--- config.mk ---
export PLATFORM = asap7
export DESIGN_NAME = skeleton_bus_arbiter
export DESIGN_NICKNAME = d
export VERILOG_FILES = /design/src/rtl/skeleton_bus_arbiter.sv
export SDC_FILE = /design/constraint.sdc
export NUM_CORES = 1
export LEC_CHECK = 0
export ABC_CLOCK_PERIOD_IN_PS = 370
export BUFFER_PORTS_ARGS = -buffer_cell BUFx3_ASAP7_75t_R
export CORE_UTILIZATION = 25
export CORNER = BC
export CTS_BUF_LIST = BUFx8_ASAP7_75t_R
export DETAILED_ROUTE_END_ITERATION = 8
export PLACE_DENSITY = 0.48
export SYNTH_ARGS = -nofsm -noshare
export SYNTH_HDL_FRONTEND = slang
export SYNTH_SLANG_ARGS = --single-unit
--- constraint.sdc ---
# times in ps, capacitances in fF
create_clock -name clk -period 370 [get_ports clk]
set_clock_uncertainty 5 [all_clocks]
set_input_delay 55.5 -clock clk [delete_from_list [all_inputs] [get_ports clk]]
set_output_delay 55.5 -clock clk [all_outputs]
set_load 2 [all_outputs]
--- src/rtl/skeleton_bus_arbiter.sv ---
// rtl/skeleton_bus_arbiter.sv - round-robin N-master / M-slave register bus interconnect
module skeleton_bus_arbiter #(
  parameter int NUM_MASTERS = 4,
  parameter int NUM_SLAVES  = 2,
  parameter int ADDR_W      = 16,
  parameter int DATA_W      = 16,
  parameter logic [NUM_SLAVES*ADDR_W-1:0] SLAVE_BASE = {16'd35840, 16'd8192},
  parameter logic [NUM_SLAVES*ADDR_W-1:0] SLAVE_SIZE = {16'd1024, 16'd256},
  parameter int TIMEOUT     = 255
) (
  input  logic                          clk,
  input  logic                          rst,
  input  logic [NUM_MASTERS-1:0]        m_req,
  input  logic [NUM_MASTERS-1:0]        m_we,
  input  logic [NUM_MASTERS*ADDR_W-1:0] m_addr,
  input  logic [NUM_MASTERS*DATA_W-1:0] m_wdata,
  output logic [NUM_MASTERS-1:0]        m_ack,
  output logic [NUM_MASTERS-1:0]        m_err,
  output logic [DATA_W-1:0]             m_rdata,
  output logic [NUM_SLAVES-1:0]         s_sel,
  output logic                          s_we,
  output logic [ADDR_W-1:0]             s_addr,
  output logic [DATA_W-1:0]             s_wdata,
  input  logic [NUM_SLAVES-1:0]         s_ack,
  input  logic [NUM_SLAVES*DATA_W-1:0]  s_rdata
);

  localparam int MW = (NUM_MASTERS > 1) ? $clog2(NUM_MASTERS) : 1;
  localparam int SW = (NUM_SLAVES > 1) ? $clog2(NUM_SLAVES) : 1;
  localparam logic [15:0] TO_LAST = 16'(TIMEOUT - 1);
  localparam logic [ADDR_W:0] ADDR_LIMIT = {1'b1, {ADDR_W{1'b0}}};

  // Parameter sanity: reject empty windows and windows running past the address space
  if (NUM_MASTERS < 1 || NUM_MASTERS > 8) begin : g_bad_nm
    $error("skeleton_bus_arbiter: NUM_MASTERS out of range 1..8");
  end
  if (NUM_SLAVES < 1 || NUM_SLAVES > 8) begin : g_bad_ns
    $error("skeleton_bus_arbiter: NUM_SLAVES out of range 1..8");
  end
  if (TIMEOUT < 1 || TIMEOUT > 65535) begin : g_bad_to
    $error("skeleton_bus_arbiter: TIMEOUT out of range 1..65535");
  end
  for (genvar k = 0; k < NUM_SLAVES; k++) begin : g_map_check
    localparam logic [ADDR_W:0] BASE_K = {1'b0, SLAVE_BASE[k*ADDR_W +: ADDR_W]};
    localparam logic [ADDR_W:0] SIZE_K = {1'b0, SLAVE_SIZE[k*ADDR_W +: ADDR_W]};
    if (SIZE_K == '0) begin : g_zero_size
      $error("skeleton_bus_arbiter: slave window size must be non-zero");
    end
    if (BASE_K + SIZE_K > ADDR_LIMIT) begin : g_overflow
      $error("skeleton_bus_arbiter: slave window exceeds address space");
    end
  end

  typedef enum logic [1:0] {
    ST_IDLE   = 2'd0,
    ST_ACCESS = 2'd1,
    ST_RESP   = 2'd2
  } state_t;

  state_t                  state_q,   state_d;
  logic [MW-1:0]           rr_q,      rr_d;
  logic [MW-1:0]           win_q,     win_d;
  logic [SW-1:0]           slv_q,     slv_d;
  logic [15:0]             cnt_q,     cnt_d;
  logic [NUM_MASTERS-1:0]  m_ack_q,   m_ack_d;
  logic [NUM_MASTERS-1:0]  m_err_q,   m_err_d;
  logic [DATA_W-1:0]       m_rdata_q, m_rdata_d;
  logic [NUM_SLAVES-1:0]   s_sel_q,   s_sel_d;
  logic                    s_we_q,    s_we_d;
  logic [ADDR_W-1:0]       s_addr_q,  s_addr_d;
  logic [DATA_W-1:0]       s_wdata_q, s_wdata_d;

  logic                    arb_found;
  logic [MW-1:0]           arb_idx;
  logic [MW-1:0]           cand;
  logic [ADDR_W-1:0]       sel_addr;
  logic                    sel_we;
  logic [DATA_W-1:0]       sel_wdata;
  logic                    dec_hit;
  logic [SW-1:0]           dec_idx;
  logic [ADDR_W-1:0]       dec_local;
  logic                    slv_ack;
  logic [DATA_W-1:0]       slv_rdata;

  // Round-robin pick: first requester strictly after the last winner, wrapping
  always_comb begin
    arb_found = 1'b0;
    arb_idx   = rr_q;
    cand      = rr_q;
    for (int i = 1; i <= NUM_MASTERS; i++) begin
      cand = MW'((int'(rr_q) + i) % NUM_MASTERS);
      if (!arb_found && m_req[cand]) begin
        arb_found = 1'b1;
        arb_idx   = cand;
      end
    end
  end

  assign sel_addr  = m_addr[arb_idx*ADDR_W +: ADDR_W];
  assign sel_we    = m_we[arb_idx];
  assign sel_wdata = m_wdata[arb_idx*DATA_W +: DATA_W];

  // Address decode with one spare bit so base+size never wraps; scanning down lets the lowest slave win
  always_comb begin
    dec_hit   = 1'b0;
    dec_idx   = '0;
    dec_local = '0;
    for (int k = NUM_SLAVES - 1; k >= 0; k--) begin
      if (({1'b0, sel_addr} >= {1'b0, SLAVE_BASE[k*ADDR_W +: ADDR_W]}) &&
          ({1'b0, sel_addr} <  ({1'b0, SLAVE_BASE[k*ADDR_W +: ADDR_W]} +
                                {1'b0, SLAVE_SIZE[k*ADDR_W +: ADDR_W]}))) begin
        dec_hit   = 1'b1;
        dec_idx   = SW'(k);
        dec_local = sel_addr - SLAVE_BASE[k*ADDR_W +: ADDR_W];
      end
    end
  end

  // Only the slave currently being accessed may complete the transfer
  assign slv_ack   = s_ack[slv_q];
  assign slv_rdata = s_rdata[slv_q*DATA_W +: DATA_W];

  // Next-state and registered-output computation for the transfer FSM
  always_comb begin
    state_d   = state_q;
    rr_d      = rr_q;
    win_d     = win_q;
    slv_d     = slv_q;
    cnt_d     = cnt_q;
    m_ack_d   = '0;
    m_err_d   = '0;
    m_rdata_d = '0;
    s_sel_d   = s_sel_q;
    s_we_d    = s_we_q;
    s_addr_d  = s_addr_q;
    s_wdata_d = s_wdata_q;
    case (state_q)
      ST_IDLE: begin
        if (arb_found) begin
          rr_d  = arb_idx;
          win_d = arb_idx;
          if (dec_hit) begin
            state_d          = ST_ACCESS;
            slv_d            = dec_idx;
            cnt_d            = '0;
            s_sel_d          = '0;
            s_sel_d[dec_idx] = 1'b1;
            s_we_d           = sel_we;
            s_addr_d         = dec_local;
            s_wdata_d        = sel_wdata;
          end else begin
            state_d          = ST_RESP;
            m_err_d[arb_idx] = 1'b1;
          end
        end
      end
      ST_ACCESS: begin
        if (slv_ack || cnt_q == TO_LAST) begin
          state_d   = ST_RESP;
          s_sel_d   = '0;
          s_we_d    = 1'b0;
          s_addr_d  = '0;
          s_wdata_d = '0;
          if (slv_ack) begin
            m_ack_d[win_q] = 1'b1;
            m_rdata_d      = s_we_q ? '0 : slv_rdata;
          end else begin
            m_err_d[win_q] = 1'b1;
          end
        end else begin
          cnt_d = cnt_q + 16'd1;
        end
      end
      ST_RESP: begin
        state_d = ST_IDLE;
      end
      default: begin
        state_d = ST_IDLE;
        s_sel_d = '0;
      end
    endcase
  end

  // State and output registers; reset clears every bus output immediately
  always_ff @(posedge clk or posedge rst) begin
    if (rst) begin
      state_q   <= ST_IDLE;
      rr_q      <= MW'(NUM_MASTERS - 1);
      win_q     <= '0;
      slv_q     <= '0;
      cnt_q     <= '0;
      m_ack_q   <= '0;
      m_err_q   <= '0;
      m_rdata_q <= '0;
      s_sel_q   <= '0;
      s_we_q    <= 1'b0;
      s_addr_q  <= '0;
      s_wdata_q <= '0;
    end else begin
      state_q   <= state_d;
      rr_q      <= rr_d;
      win_q     <= win_d;
      slv_q     <= slv_d;
      cnt_q     <= cnt_d;
      m_ack_q   <= m_ack_d;
      m_err_q   <= m_err_d;
      m_rdata_q <= m_rdata_d;
      s_sel_q   <= s_sel_d;
      s_we_q    <= s_we_d;
      s_addr_q  <= s_addr_d;
      s_wdata_q <= s_wdata_d;
    end
  end

  assign m_ack   = m_ack_q;
  assign m_err   = m_err_q;
  assign m_rdata = m_rdata_q;
  assign s_sel   = s_sel_q;
  assign s_we    = s_we_q;
  assign s_addr  = s_addr_q;
  assign s_wdata = s_wdata_q;

endmodule

--- asap7_excerpts/config.mk ---
# Some lines of asap7/config.mk
# A value set with ?= is a default, which the design's own settings replace.
export DONT_USE_CELLS          = *x1p*_ASAP7* *xp*_ASAP7*
export DONT_USE_CELLS          += SDF* ICG*
export MIN_ROUTING_LAYER       ?= M2
export MIN_CLK_ROUTING_LAYER   ?= M4
export MAX_ROUTING_LAYER       ?= M7
--- asap7_excerpts/tech.lef ---
# Some lines of asap7/lef/asap7_tech_1x_201209.lef
LAYER M1
  TYPE ROUTING ;
  DIRECTION VERTICAL ;
  PITCH 0.036 ;
  WIDTH 0.018 ;
END M1
LAYER M2
  TYPE ROUTING ;
  DIRECTION HORIZONTAL ;
  WIDTH 0.018 ;
  PITCH 0.045 0.036 ;
END M2
LAYER M3
  TYPE ROUTING ;
  DIRECTION VERTICAL ;
  PITCH 0.036 ;
  WIDTH 0.018 ;
END M3
LAYER M4
  TYPE ROUTING ;
  DIRECTION HORIZONTAL ;
  PITCH 0.048 ;
  WIDTH 0.024 ;
END M4
LAYER M5
  TYPE ROUTING ;
  DIRECTION VERTICAL ;
  PITCH 0.048 ;
  WIDTH 0.024 ;
END M5
LAYER M6
  TYPE ROUTING ;
  DIRECTION HORIZONTAL ;
  PITCH 0.064 ;
  WIDTH 0.032 ;
END M6
LAYER M7
  TYPE ROUTING ;
  DIRECTION VERTICAL ;
  PITCH 0.064 ;
  WIDTH 0.032 ;
  TYPE ROUTING ;
  DIRECTION VERTICAL ;
END M7
# Some lines of asap7/lef/asap7sc7p5t_28_R_1x_220121a.lef
SITE asap7sc7p5t
  CLASS CORE ;
  SIZE 0.054 BY 0.270 ;
END asap7sc7p5t
--- asap7_excerpts/setRC.tcl ---
# Some lines of asap7/setRC.tcl
# kohm/um and fF/um, for estimates until the routed wires are extracted.
set_layer_rc -layer M2 -resistance 4.62311E-02 -capacitance 1.84542E-01
set_layer_rc -layer M3 -resistance 3.63251E-02 -capacitance 1.53955E-01
set_layer_rc -layer M4 -resistance 2.03083E-02 -capacitance 1.89434E-01
set_layer_rc -layer M5 -resistance 1.93005E-02 -capacitance 1.71593E-01
set_layer_rc -layer M6 -resistance 1.18619E-02 -capacitance 1.76146E-01
set_layer_rc -layer M7 -resistance 1.25311E-02 -capacitance 1.47030E-01
set_wire_rc -signal -resistance 3.23151E-02 -capacitance 1.73323E-01
set_wire_rc -clock -resistance 5.13971E-02 -capacitance 1.44549E-01
--- asap7_excerpts/cells.lib ---
/* An excerpt, not the whole library; the values are those that the flow read. It holds, for a
   selection of cell families, the type with the most total area after synthesis (run 1). Some cells
   of the worst setup path after layout (run 1) are included. Some of that path's arcs have their
   delay table, in full. Units and nominal conditions, the same in each file, are given once.
   Everything else is left out. */
/* asap7/lib/NLDM/asap7sc7p5t_AO_RVT_FF_nldm_211120.lib.gz */
library (asap7sc7p5t_AO_RVT_FF_nldm_211120) {
  delay_model : table_lookup;
  capacitive_load_unit (1,ff);
  leakage_power_unit : "1pW";
  time_unit : "1ps";
  voltage_unit : "1V";
  nom_temperature : 0;
  nom_voltage : 0.77;
  operating_conditions (PVT_0P77V_0C) {
    process : 1;
    temperature : 0;
    voltage : 0.77;
  }
  cell (AO21x1_ASAP7_75t_R) {
    area : 0.08748;
    leakage_power () {
      value : 82.0151;
    }
    pin (Y) {
      direction : output;
      function : "(A1 * A2) + (B)";
      max_capacitance : 46.08;
    }
    pin (A1) {
      direction : input;
      capacitance : 0.620008;
    }
    pin (A2) {
      direction : input;
      capacitance : 0.634173;
    }
    pin (B) {
      direction : input;
      capacitance : 0.634463;
    }
  }
}
/* asap7/lib/NLDM/asap7sc7p5t_INVBUF_RVT_FF_nldm_220122.lib.gz */
library (asap7sc7p5t_INVBUF_RVT_FF_nldm_211120) {
  cell (BUFx2_ASAP7_75t_R) {
    area : 0.0729;
    leakage_power () {
      value : 86.9786;
    }
    pin (Y) {
      direction : output;
      function : "A";
      max_capacitance : 92.16;
    }
    pin (A) {
      direction : input;
      capacitance : 0.577042;
    }
  }
}
/* asap7/lib/NLDM/asap7sc7p5t_SIMPLE_RVT_FF_nldm_211120.lib.gz */
library (asap7sc7p5t_SIMPLE_RVT_FF_nldm_250407) {
  lu_table_template (delay_template_7x7) {
    variable_1 : input_net_transition;
    variable_2 : total_output_net_capacitance;
  }
  cell (AND2x2_ASAP7_75t_R) {
    area : 0.08748;
    cell_leakage_power : 91.3895;
    leakage_power () {
      value : 91.3895;
    }
    pin (Y) {
      direction : output;
      function : "(A * B)";
      max_capacitance : 92.16;
    }
    pin (A) {
      direction : input;
      capacitance : 0.565527;
    }
    pin (B) {
      direction : input;
      capacitance : 0.577011;
    }
  }
  cell (AND5x1_ASAP7_75t_R) {
    area : 0.11664;
    pin (Y) {
      direction : output;
      function : "(A * B * C * D * E)";
      max_capacitance : 368.64;
      timing () {
        related_pin : "D";
        timing_sense : positive_unate;
        timing_type : combinational;
        cell_rise (delay_template_7x7) {
          index_1 ("5, 10, 20, 40, 80, 160, 320");
          index_2 ("5.76, 11.52, 23.04, 46.08, 92.16, 184.32, 368.64");
          values ( \
            "42.9185, 58.836, 89.3039, 149.713, 270.381, 511.611, 994.218", \
            "43.6827, 59.6158, 90.0994, 150.503, 271.18, 512.439, 995.012", \
            "45.0067, 60.9195, 91.405, 151.814, 272.504, 513.751, 996.309", \
            "47.126, 63.0928, 93.5832, 153.995, 274.685, 515.939, 998.502", \
            "50.1902, 66.3245, 96.971, 157.379, 278.068, 519.279, 1001.85", \
            "54.5747, 70.8644, 101.591, 162.296, 282.972, 524.229, 1006.7", \
            "60.6272, 77.1725, 108.086, 168.774, 289.742, 531.013, 1013.56" \
          );
        }
      }
    }
    pin (A) {
      direction : input;
      capacitance : 0.565781;
    }
    pin (B) {
      direction : input;
      capacitance : 0.521039;
    }
    pin (C) {
      direction : input;
      capacitance : 0.519626;
    }
    pin (D) {
      direction : input;
      capacitance : 0.519304;
    }
    pin (E) {
      direction : input;
      capacitance : 0.560405;
    }
  }
  cell (OR3x1_ASAP7_75t_R) {
    area : 0.08748;
    pin (Y) {
      direction : output;
      function : "(A) + (B) + (C)";
      max_capacitance : 46.08;
      timing () {
        related_pin : "A";
        timing_sense : positive_unate;
        timing_type : combinational;
        cell_fall (delay_template_7x7) {
          index_1 ("5, 10, 20, 40, 80, 160, 320");
          index_2 ("0.72, 1.44, 2.88, 5.76, 11.52, 23.04, 46.08");
          values ( \
            "17.9991, 20.5635, 24.8166, 32.2026, 45.8747, 72.5993, 125.823", \
            "19.2306, 21.7854, 26.045, 33.4353, 47.1098, 73.841, 127.065", \
            "22.079, 24.6317, 28.8915, 36.2849, 49.9621, 76.7037, 129.928", \
            "26.5332, 29.1725, 33.542, 41.0852, 54.8386, 81.5859, 134.822", \
            "33.1559, 35.8486, 40.2492, 47.8224, 61.7935, 88.764, 142.04", \
            "43.2044, 46.103, 50.6897, 58.3465, 72.2511, 99.2284, 152.798", \
            "59.3552, 62.4705, 67.4788, 75.4555, 89.3861, 116.242, 169.615" \
          );
        }
      }
    }
    pin (A) {
      direction : input;
      capacitance : 0.653695;
    }
    pin (B) {
      direction : input;
      capacitance : 0.613187;
    }
    pin (C) {
      direction : input;
      capacitance : 0.646268;
    }
  }
}
/* asap7/lib/NLDM/asap7sc7p5t_SEQ_RVT_FF_nldm_220123.lib */
library (asap7sc7p5t_SEQ_RVT_FF_nldm_220123) {
  cell (DFFASRHQNx1_ASAP7_75t_R) {
    area : 0.37908;
    leakage_power () {
      value : 190.671;
    }
    pin (QN) {
      direction : output;
      function : "IQN";
      max_capacitance : 46.08;
    }
    pin (CLK) {
      direction : input;
      capacitance : 0.503152;
    }
    pin (D) {
      direction : input;
      capacitance : 0.623429;
    }
    pin (RESETN) {
      direction : input;
      capacitance : 0.802909;
    }
    pin (SETN) {
      direction : input;
      capacitance : 1.16446;
    }
    ff (IQN,IQNN) {
      clear : "!SETN";
      clocked_on : "CLK";
      next_state : "!D";
      preset : "!RESETN";
    }
  }
}
Cells and area after synthesis (run 1), for the excerpt's cell types:

Instances and area
* DFFASRHQNx1: count 76, area 28.810 um^2
* AND2x2: count 104, area 9.098 um^2
* AO21x1: count 63, area 5.511 um^2
* BUFx2: count 43, area 3.135 um^2
* OR3x1: count 27, area 2.362 um^2
* AND5x1: count 4, area 0.467 um^2
* types not in the excerpt (29): count 269, area 26.229 um^2
* total: count 586, area 75.612 um^2

Slew, load and delay along the final worst setup path (run 1):

Loads are pin plus wire capacitance. Wire resistance can move a delay away from a plain table lookup.

* path kind: register -> register
* clock arrival at the launching flip-flop: 41.6 ps

Arc by arc
* DFFASRHQNx1: timing arc CLK to QN, edges rise to fall, wire delay to the input 0.0 ps, input transition 13.4 ps, load 7.54 fF, cell delay 63.4 ps
* OR3x1: timing arc A to Y, edges fall to fall, wire delay to the input 0.7 ps, input transition 51.0 ps, load 0.74 fF, cell delay 28.4 ps
* OA21x2: timing arc B to Y, edges fall to fall, wire delay to the input 0.0 ps, input transition 9.5 ps, load 13.87 fF, cell delay 28.5 ps
* NAND2x1: timing arc B to Y, edges fall to rise, wire delay to the input 0.7 ps, input transition 41.0 ps, load 2.15 fF, cell delay 19.9 ps
* BUFx6f: timing arc A to Y, edges rise to rise, wire delay to the input 0.1 ps, input transition 23.5 ps, load 27.04 fF, cell delay 24.2 ps
* AO211x2: timing arc A2 to Y, edges rise to rise, wire delay to the input 6.8 ps, input transition 39.3 ps, load 3.72 fF, cell delay 30.2 ps
* AND2x2: timing arc B to Y, edges rise to rise, wire delay to the input 0.5 ps, input transition 17.0 ps, load 0.63 fF, cell delay 16.5 ps
* AND5x1: timing arc D to Y, edges rise to rise, wire delay to the input 0.0 ps, input transition 6.2 ps, load 2.68 fF, cell delay 34.5 ps
* OA21x2: timing arc A1 to Y, edges rise to rise, wire delay to the input 0.1 ps, input transition 23.3 ps, load 21.75 fF, cell delay 46.1 ps
* AO32x1: timing arc A1 to Y, edges rise to rise, wire delay to the input 7.8 ps, input transition 77.1 ps, load 0.73 fF, cell delay 28.9 ps

* arrival: 379.1 ps
* data required time: 391.5 ps
* slack: 12.4 ps

==> results.md, run 1 <==
- Final Hold Fails: 0
- Number of global-route vias before repair: 6235
- Clock buffer depth: 2
- N_diodes: 0
- Number of CTS-inserted buffers: 9
- Largest net degree at the start of global routing: 40
- First-pass GRT wire length: 3291 µm
- Top-area cell type share of the netlist area: 38.10%
- Die width: 19.39 µm
- CTS resizes: 0
- Post-layout instance area: 102.6 µm²
- Outcome: finished clean
- Switch share: 41.34%
- Clock transition at path regs: 13 ps
- Final GP Congestion: 0.5432
- Top FF cell, synth: DFFASRHQNx1
- Actual slew at the worst max-slew pin: 142.4 ps
- Clock Power Share: 16.5%
- Final Util: 34.27%
- CTS root buffer: BUFx8
- Synth Register Bits: 76
- Synth warn: 1
- Worst skew pair latency: 42 ps
- Area after DPL: 100.3 µm²
- Routed via count: 6348
- Crit path time final: 357.6 ps
- 1st-iter DRT viols: 175
- Grt ovf: 0
- Share of cells above drive strength 1: 46.00%
- Fmax: 2796 MHz
- Core Area: 299.5 µm²
- Postcts setup bufs: 0
- Hold Slack: 31.16 ps
- M2 Wirelength: 900 µm
- Post-route DRC: 0
- Routed WL per cell: 2.116 µm
- Dominant cells by area after synthesis: DFFASRHQNx1 (38%), AND2x2 (12%), AO21x1 (7.3%)
- Hpwl dp: 1639 µm
- Worst-path fanout max: 29
- Logic gate share of total power: 62.1%
- M4 wire length: 171 µm
- Worst Hold Class: in2reg
- Worst EP arrival: 379 ps
- CTS tree: done
- Pwr Density: 15720 nW/µm²
- Max-Cap Viols: 0
- Crit Path Class: reg2reg
- Sequential share of power: 21.5%
- Non-Filler Instances: 1002
- Startpoint types: register
- Psw: 0.6672 mW
- Setup TNS: 0 ps
- Post-synth cell types: 35
- I/O pin count: 231
- Die area: 376.0 µm²
- Pre-Repair DR Iteration Count: 4
- Sequential element share of the synthesized area: 38.10%
- Dpl cells: 986
- Pins over their slew limit: 0
- Cts hold-fix bufs: 0
- Most common cell in the netlist: AND2x2
- Max_slew headroom: 55.50%
- CP required: 392 ps
- Chip height: 19.39 µm
- Vias/cell: 6.335
- RSZ-0062 raised after global routing: no
- Post-synth top cells: AND2x2 (104), DFFASRHQNx1 (76), INVx1 (71), AO21x1 (63), AND3x1 (44)
- Row count: 64
- Nets: 1041
- Post-Syn Area: 75.61 µm²
- Initial core utilization: 25.24%
- Gr usage total: 6.818%
- Leakage: 57.19 nW
- Final worst-path cycle share: 96.65%
- PortBufs: 224
- Antenna viol nets, final: 0
- DRT Wirelength: 2120 µm
- VDD IR max: 0.003749 V
- Fraction of registers with async set/reset: 100.0%
- Setup violations, final: 0
- Routed wl M3: 913 µm
- Syn Inst Count: 586
- Area delta synth->final: 35.75%
- Post-synth top area cell: DFFASRHQNx1
- H-tree Lvls: 3
- Avg Inst Size Synth: 0.1290 µm²
- Clock sink count: 76
- Setup crit end kind: register
- Cell-internal power: 0.9467 mW
## final cells by class
cell class	instances	area, µm²
clock buffer	12	2.100
timing repair buffer	240	21.17
fill	1584	196.9
clock inverter	4	0.2624
tie	82	3.587
tap	128	3.732
multi-input combinational	389	39.86
sequential	76	28.81
inverter	71	3.120
## final timing paths
path	to	start	cells after the start	slack [ps]
worst max register to register	s_wdata[8]	rr_q[1]	9	12
min in group asynchronous	cnt_q[11]	rst	2	36
worst max-delay path	s_wdata[8]	rr_q[1]	9	12
worst min register to register	slv_q	slv_q	1	39
worst min-delay path	m_rdata[10]	s_rdata[26]	3	31
max in group asynchronous	s_we	rst	3	254
## worst max-delay path, cell delays in order (launching register included)
cell         delay [ps]
DFFASRHQNx1          63
OR3x1                28
OA21x2               29
NAND2x1              20
BUFx6f               24
AO211x2              30
AND2x2               16
AND5x1               35
OA21x2               46
AO32x1               29
## per-layer routing
metal | up-vias | share of wire (%) | global-route usage, %
M6 | 0 | 0 | 0
M3 | 337 | 43 | 12.28
M2 | 3370 | 42 | 15.57
M5 | 0 | 6.4 | 2.890
M7 | - | 0 | 0
M1 | 2517 | - | -
M4 | 124 | 8.1 | 2.879
## stage by stage
step	total power [mW]	setup WS, ps
final	1.614	12.40
after global routing	1.690	2.504
after CTS	1.633	17.57
after detailed placement	1.364	18.98
after global placement	1.365	21.81
after floorplan	1.176	59.56
## sequential cells by signal, indices dropped and copies added, names as in the netlist
| name | count |
|---|---|
| cnt_q | 16 |
| m_ack | 4 |
| m_err | 4 |
| m_rdata | 16 |
| rr_q | 2 |
| s_addr | 10 |
| s_sel | 2 |
| s_wdata | 16 |
| s_we | 1 |
| slv_q | 1 |
| state_q | 2 |
| win_q | 2 |
## cell usage in the layout (no fill, tap or decap), types with 2 or more instances in the layout
master         n
AND2x2       104
AND3x1        44
AND4x1         6
AND5x1         4
AO211x2       12
AO21x1        63
AO21x2         2
AO221x1       20
AO22x1        12
AO31x2         2
AO32x1        21
AOI21x1        3
AOI22x1        3
BUFx3        237
BUFx6f         3
BUFx8         12
DFFASRHQNx1   76
INVx1         70
INVx2          3
INVx3          2
NAND2x1       13
NOR2x1        10
OA211x2        2
OA21x2        13
OAI21x1       10
OR2x2          7
OR3x1         27
OR4x1          4
TIEHIx1       76
TIELOx1        6
## cells by family after synthesis
logic type / count (synthesis) / share of synthesized area (%)
AND/OR/NAND/NOR: 223 / 26.42
AO/OA/AOI/OAI: 166 / 26.30
buffers and inverters: 119 / 9.063
flip-flops: 76 / 38.10
other: 2 / 0.1157
## power by group through the flow
stage	registers [mW]	clock network, mW	logic, mW
detailed placement	0.352	0	1.01
finish	0.347	0.266	1.00
global placement	0.352	0	1.01
floorplan	0.326	0	0.850
CTS	0.347	0.272	1.01
global route	0.351	0.280	1.06
(Power assumes the default switching activity.)
==> inputs of run 2 (changes only) <==
==> constraint.sdc (replaced) <==
# times in ps, capacitances in fF
create_clock -name clk -period 370 [get_ports clk]
set_clock_uncertainty 5 [all_clocks]
set_input_delay 0 -clock clk [delete_from_list [all_inputs] [get_ports clk]]
set_output_delay 0 -clock clk [all_outputs]
set_load 2 [all_outputs]
==> run 2 against run 1 <==
- register-to-register slack about the same
- largest cell class unchanged
- critical path depth unchanged
- cell count up 14%
- highest routed layer unchanged
==> results.md, run 2 (same netlist as run 1, synthesis figures left out) <==
- Non-Filler Instances: 1145 (was 1002)
- Routed WL per cell: 1.928 µm (was 2.116 µm)
- Max-Cap Viols: 0 (unchanged)
- Worst-path fanout max: 27 (was 29)
- Pwr Density: 15210 nW/µm² (was 15720 nW/µm²)
- Outcome: finished clean (unchanged)
- Worst EP arrival: 389 ps (was 379 ps)
- Share of cells above drive strength 1: 53.49% (was 46.00%)
- PortBufs: 224 (unchanged)
- Startpoint types: register (unchanged)
- Gr usage total: 7.010% (was 6.818%)
- Worst R2R Setup Slack: 12 ps (about the same)
- Antenna viol nets, final: 0 (unchanged)
- 1st-iter DRT viols: 155 (was 175)
- CTS root buffer: BUFx8 (unchanged)
- VDD IR max: 0.003791 V (was 0.003749 V)
- Nets: 1184 (was 1041)
- Max_slew headroom: 38.22% (was 55.50%)
- Dpl cells: 985 (was 986)
- N_diodes: 0 (unchanged)
- Hpwl dp: 1601 µm (was 1639 µm)
- Crit path time final: 358.3 ps (was 357.6 ps)
- Setup violations, final: 0 (unchanged)
- CP required: 401 ps (was 392 ps)
- Final worst-path cycle share: 96.84% (was 96.65%)
- Vias/cell: 6.103 (was 6.335)
- CTS resizes: 0 (unchanged)
- Initial core utilization: 25.24% (unchanged)
- Clock transition at path regs: 15 ps (was 13 ps)
- Post-route DRC: 0 (unchanged)
- Clock buffer depth: 2 (unchanged)
- CTS tree: done (unchanged)
- # fillers: 1556 (was 1584)
- Final GP Congestion: 0.5423 (was 0.5432)
- First-pass GRT wire length: 3437 µm (was 3291 µm)
- Post-layout instance area: 113.0 µm² (was 102.6 µm²)
- Most common cell after layout, fill and taps aside: BUFx3 (unchanged)
- Core Area: 299.5 µm² (unchanged)
- Worst skew pair latency: 41 ps (was 42 ps)
- Area delta synth->final: 49.40% (was 35.75%)
- Routed via count: 6988 (was 6348)
- I/O pin count: 231 (unchanged)
- Die area: 376.0 µm² (unchanged)
- Number of CTS-inserted buffers: 9 (unchanged)
- Row count: 64 (unchanged)
- Pre-Repair DR Iteration Count: 4 (unchanged)
- Leakage: 64.03 nW (was 57.19 nW)
- Largest net degree at the start of global routing: 57 (was 40)
- Grt ovf: 0 (unchanged)
- Clock sink count: 76 (unchanged)
- Commonest cells after routing, fill and taps aside: BUFx3 (240), BUFx2 (139), AND2x2 (104) (was BUFx3 (237), AND2x2 (104), DFFASRHQNx1 (76), TIEHIx1 (76), INVx1 (70))
- Actual slew at the worst max-slew pin: 197.7 ps (was 142.4 ps)
- Fmax: 2791 MHz (was 2796 MHz)
- H-tree Lvls: 3 (unchanged)
- Setup crit end kind: register (unchanged)
- Setup TNS: 0 ps (unchanged)
- Crit Path Class: reg2reg (unchanged)
- Pins over their slew limit: 0 (unchanged)
- RSZ-0062 raised after global routing: no (unchanged)
- Die width: 19.39 µm (unchanged)
- Worst Hold Class: in2reg (unchanged)
- Final Hold Fails: 0 (unchanged)
- Chip height: 19.39 µm (unchanged)
- Number of global-route vias before repair: 7002 (was 6235)
- Area after DPL: 100.1 µm² (was 100.3 µm²)
- DRT Wirelength: 2207 µm (was 2120 µm)
-- run 2: final timing paths --
kind | from | end | depth (start not counted)
setup / recovery | rr_q[0] | cnt_q[3] | 9
hold / removal | m_addr[19] | s_addr[3] | 5
setup reg to reg | rr_q[0] | cnt_q[3] | 9
hold reg to reg | slv_q | slv_q | 1
max in group asynchronous | rst | rr_q[1] | 3
min in group asynchronous | rst | m_rdata[4] | 3
-- run 2: worst max-delay path, cell delays in order (launching register included) --
cell,delay [ps]
DFFASRHQNx1,62
AND2x2,25
OA21x2,33
NAND2x1,20
BUFx6f,21
AO211x2,31
NAND2x1,7
OR5x1,49
AO32x2,50
AO32x1,32
-- run 2: layout make-up --
type | count | area [µm²] | share of cell area [%]
inverter | 71 | 3.120 | 2.762
tie | 82 | 3.587 | 3.175
timing repair buffer | 381 | 31.42 | 27.81
multi-input combinational | 391 | 40.20 | 35.58
sequential | 76 | 28.81 | 25.50
clock buffer | 9 | 1.575 | 1.394
tap | 128 | 3.732 | 3.304
clock inverter | 7 | 0.5249 | 0.4646
-- run 2: metal layers --
layer / GRT usage [%] / wire, µm / vias up
M1: - / - / 2808
M2: 15.45 / 893 / 3698
M3: 13.36 / 1006 / 352
M4: 2.561 / 172 / 130
M5: 3.007 / 135 / 0
M6: 0 / 0 / 0
M7: 0 / 0 / -
-- run 2: where the power goes --
group,switching [mW],internal [mW]
Combinational,0.537,0.591
Sequential,0.0485,0.297
Clock,0.125,0.120
-- run 2: stage by stage --
step           worst slack [ps]  hold WS [ps]  utilization (%)  total power [mW]
3_3_place_gp              24.04         19.38            33.43             1.363
3_5_place_dp              19.83         19.55            33.43             1.362
2_1_floorplan             59.56         8.215                -             1.176
6_report                  11.70         1.190            37.71             1.718
5_1_grt                   2.689        0.2628            37.71             1.795
4_1_cts                   5.338       0.08501            37.49             1.716
-- run 2: what timing repair did --
action	CTS	global route
setup buffers	0	3
endpoints found under the hold margin	53	1
hold buffers	138	1
setup endpoints to repair	0	9
==> inputs of run 3 (changes only) <==
--- a/config.mk
+++ b/config.mk
@@ -7,11 +7,13 @@
 export LEC_CHECK = 0
 export ABC_CLOCK_PERIOD_IN_PS = 370
 export BUFFER_PORTS_ARGS = -buffer_cell BUFx3_ASAP7_75t_R
+export CELL_PAD_IN_SITES_DETAIL_PLACEMENT = 2
+export CELL_PAD_IN_SITES_GLOBAL_PLACEMENT = 2
 export CORE_UTILIZATION = 25
 export CORNER = BC
 export CTS_BUF_LIST = BUFx8_ASAP7_75t_R
 export DETAILED_ROUTE_END_ITERATION = 8
-export PLACE_DENSITY = 0.48
+export PLACE_DENSITY = 0.7
 export SYNTH_ARGS = -nofsm -noshare
 export SYNTH_HDL_FRONTEND = slang
 export SYNTH_SLANG_ARGS = --single-unit
==> run 3 against run 2 <==
- register-to-register slack barely moved
- largest power group unchanged
- maximum frequency rose by 0.33%
- core utilization barely moved
==> results.md, run 3 (same netlist as run 1, synthesis figures left out) <==
- Outcome: finished clean (unchanged)
- Clock transition at path regs: 14 ps (was 15 ps)
- Hpwl dp: 1768 µm (was 1601 µm)
- Dpl ws: 17.37 ps (was 19.83 ps)
- Nets: 1181 (was 1184)
- Routed wl M3: 1175 µm (was 1006 µm)
- M4 wire length: 178 µm (was 172 µm)
- Worst EP arrival: 388 ps (was 389 ps)
- Clock buffer depth: 2 (unchanged)
- Dpl cells: 987 (was 985)
- Pre-Repair DR Iteration Count: 4 (unchanged)
- CP required: 401 ps (about the same)
- Initial core utilization: 25.24% (unchanged)
- Startpoint types: register (unchanged)
- DRT Wirelength: 2486 µm (was 2207 µm)
- Sequential share of power: 20.0% (was 20.1%)
- Row count: 64 (unchanged)
- Setup TNS: 0 ps (unchanged)
- Switch share: 41.56% (was 41.36%)
- CTS tree: done (unchanged)
- Largest net degree at the start of global routing: 62 (was 57)
- Cell-internal power: 1.017 mW (was 1.007 mW)
- Commonest cells after routing, fill and taps aside: BUFx3 (239), BUFx2 (137), AND2x2 (104) (was BUFx3 (240), BUFx2 (139), AND2x2 (104))
- Vias/cell: 6.291 (was 6.103)
- Fmax: 2800 MHz (was 2791 MHz)
- Max-Cap Viols: 0 (unchanged)
- Crit path time final: 357.1 ps (was 358.3 ps)
- Max_slew headroom: 30.51% (was 38.22%)
- M2 Wirelength: 998 µm (was 893 µm)
- Chip height: 19.39 µm (unchanged)
- RSZ-0062 raised after global routing: no (unchanged)
- Post-route DRC: 0 (unchanged)
- Crit Path Class: reg2reg (unchanged)
- Hold Slack: 0.7466 ps (was 1.190 ps)
- I/O pin count: 231 (unchanged)
- N_diodes: 0 (unchanged)
- # fillers: 1937 (was 1556)
- Setup violations, final: 0 (unchanged)
- Final worst-path cycle share: 96.52% (was 96.84%)
- Psw: 0.7230 mW (was 0.7107 mW)
- Final GP Congestion: 0.5385 (was 0.5423)
- Worst skew pair latency: 41 ps (about the same)
- First-pass GRT wire length: 3863 µm (was 3437 µm)
- Non-Filler Instances: 1142 (was 1145)
- CTS root buffer: BUFx8 (unchanged)
- Final worst slack: 12.88 ps (was 11.70 ps)
- Logic gate share of total power: 65.2% (was 65.6%)
- Total power: 1.740 mW (was 1.718 mW)
- Clock sink count: 76 (unchanged)
- Pins over their slew limit: 0 (unchanged)
- Leakage: 63.95 nW (was 64.03 nW)
- Antenna viol nets, final: 0 (unchanged)
- 1st-iter DRT viols: 146 (was 155)
- Pwr Density: 15410 nW/µm² (was 15210 nW/µm²)
- Worst-path fanout max: 40 (was 27)
- Final Hold Fails: 0 (unchanged)
- H-tree Lvls: 3 (unchanged)
- Core Area: 299.5 µm² (unchanged)
- Number of CTS-inserted buffers: 9 (unchanged)
- Die area: 376.0 µm² (unchanged)
- Most common cell after layout, fill and taps aside: BUFx3 (unchanged)
- Share of cells above drive strength 1: 53.35% (was 53.49%)
- Area delta synth->final: 49.27% (was 49.40%)
- PortBufs: 224 (unchanged)
- Setup crit end kind: register (unchanged)
- Grt ovf: 0 (unchanged)
- Routed WL per cell: 2.177 µm (was 1.928 µm)
- Number of global-route vias before repair: 7397 (was 7002)
- Postcts setup bufs: 0 (unchanged)
- Actual slew at the worst max-slew pin: 222.4 ps (was 197.7 ps)
- Clock Power Share: 14.8% (was 14.2%)
- Die width: 19.39 µm (unchanged)
- Worst Hold Class: in2reg (unchanged)
- Gr usage total: 7.936% (was 7.010%)
- VDD IR max: 0.004114 V (was 0.003791 V)
- Routed via count: 7184 (was 6988)
## run 3: cell types whose count changed in the layout (fill, tap and decap cells not counted), sizes merged
cell  previous run  this run
BUF            390       388
INV             78        77
## run 3: cell type report
class | count | area (µm²) | area share, %
Tap cell | 128 | 3.732 | 3.307
Tie cell | 82 | 3.587 | 3.178
Inverter | 71 | 3.120 | 2.764
Clock inverter | 6 | 0.4811 | 0.4263
Timing Repair Buffer | 378 | 31.19 | 27.63
Clock buffer | 10 | 1.750 | 1.550
Sequential cell | 76 | 28.81 | 25.53
Multi-Input combinational cell | 391 | 40.20 | 35.62
## run 3: repair_timing
| action | in CTS | in global routing |
|---|---|---|
| resized for setup | 0 | 0 |
| endpoints found under the setup margin | 0 | 6 |
| hold buffers | 135 | 2 |
| endpoints found under the hold margin | 43 | 2 |
## run 3: layer usage
metal | global-route usage [%] | part of all wire [%]
M4 | 2.582 | 7.2
M6 | 0 | 0
M7 | 0 | 0
M5 | 3.050 | 5.3
M3 | 15.99 | 47
M2 | 17.07 | 40
## run 3: stage by stage
step	utilization [%]	area, µm²
floorplan	-	79.11
global placement	33.49	100.3
detailed placement	33.49	100.3
CTS	37.52	112.4
global route	37.68	112.9
finish	37.68	112.9
## run 3: power by group through the flow
stage	Clock [mW]	Combinational [mW]	Sequential (mW)
final	0.258	1.13	0.348
after global routing	0.271	1.19	0.353
after CTS	0.262	1.13	0.349
after detailed placement	0	1.02	0.355
after global placement	0	1.02	0.353
after floorplan	0	0.850	0.326
## run 3: critical path, stage by stage (launching register included)
cell         delay [ps]
DFFASRHQNx1          62
NAND2x1              19
OA21x2               35
NAND2x1              13
BUFx6f               25
AO211x2              26
AO22x1               21
OR5x2                51
AO32x2               49
AO32x1               31
## run 3: final timing paths
check | start | endpoint | slack [ps] | cells past startpoint
max | rr_q[1] | cnt_q[3] | 13 | 9
min | m_wdata[12] | s_wdata[12] | 0.7 | 4
max reg2reg | rr_q[1] | cnt_q[3] | 13 | 9
min reg2reg | slv_q | slv_q | 39 | 1
max in group asynchronous | rst | rr_q[0] | 274 | 2
min in group asynchronous | rst | cnt_q[15] | 2 | 2
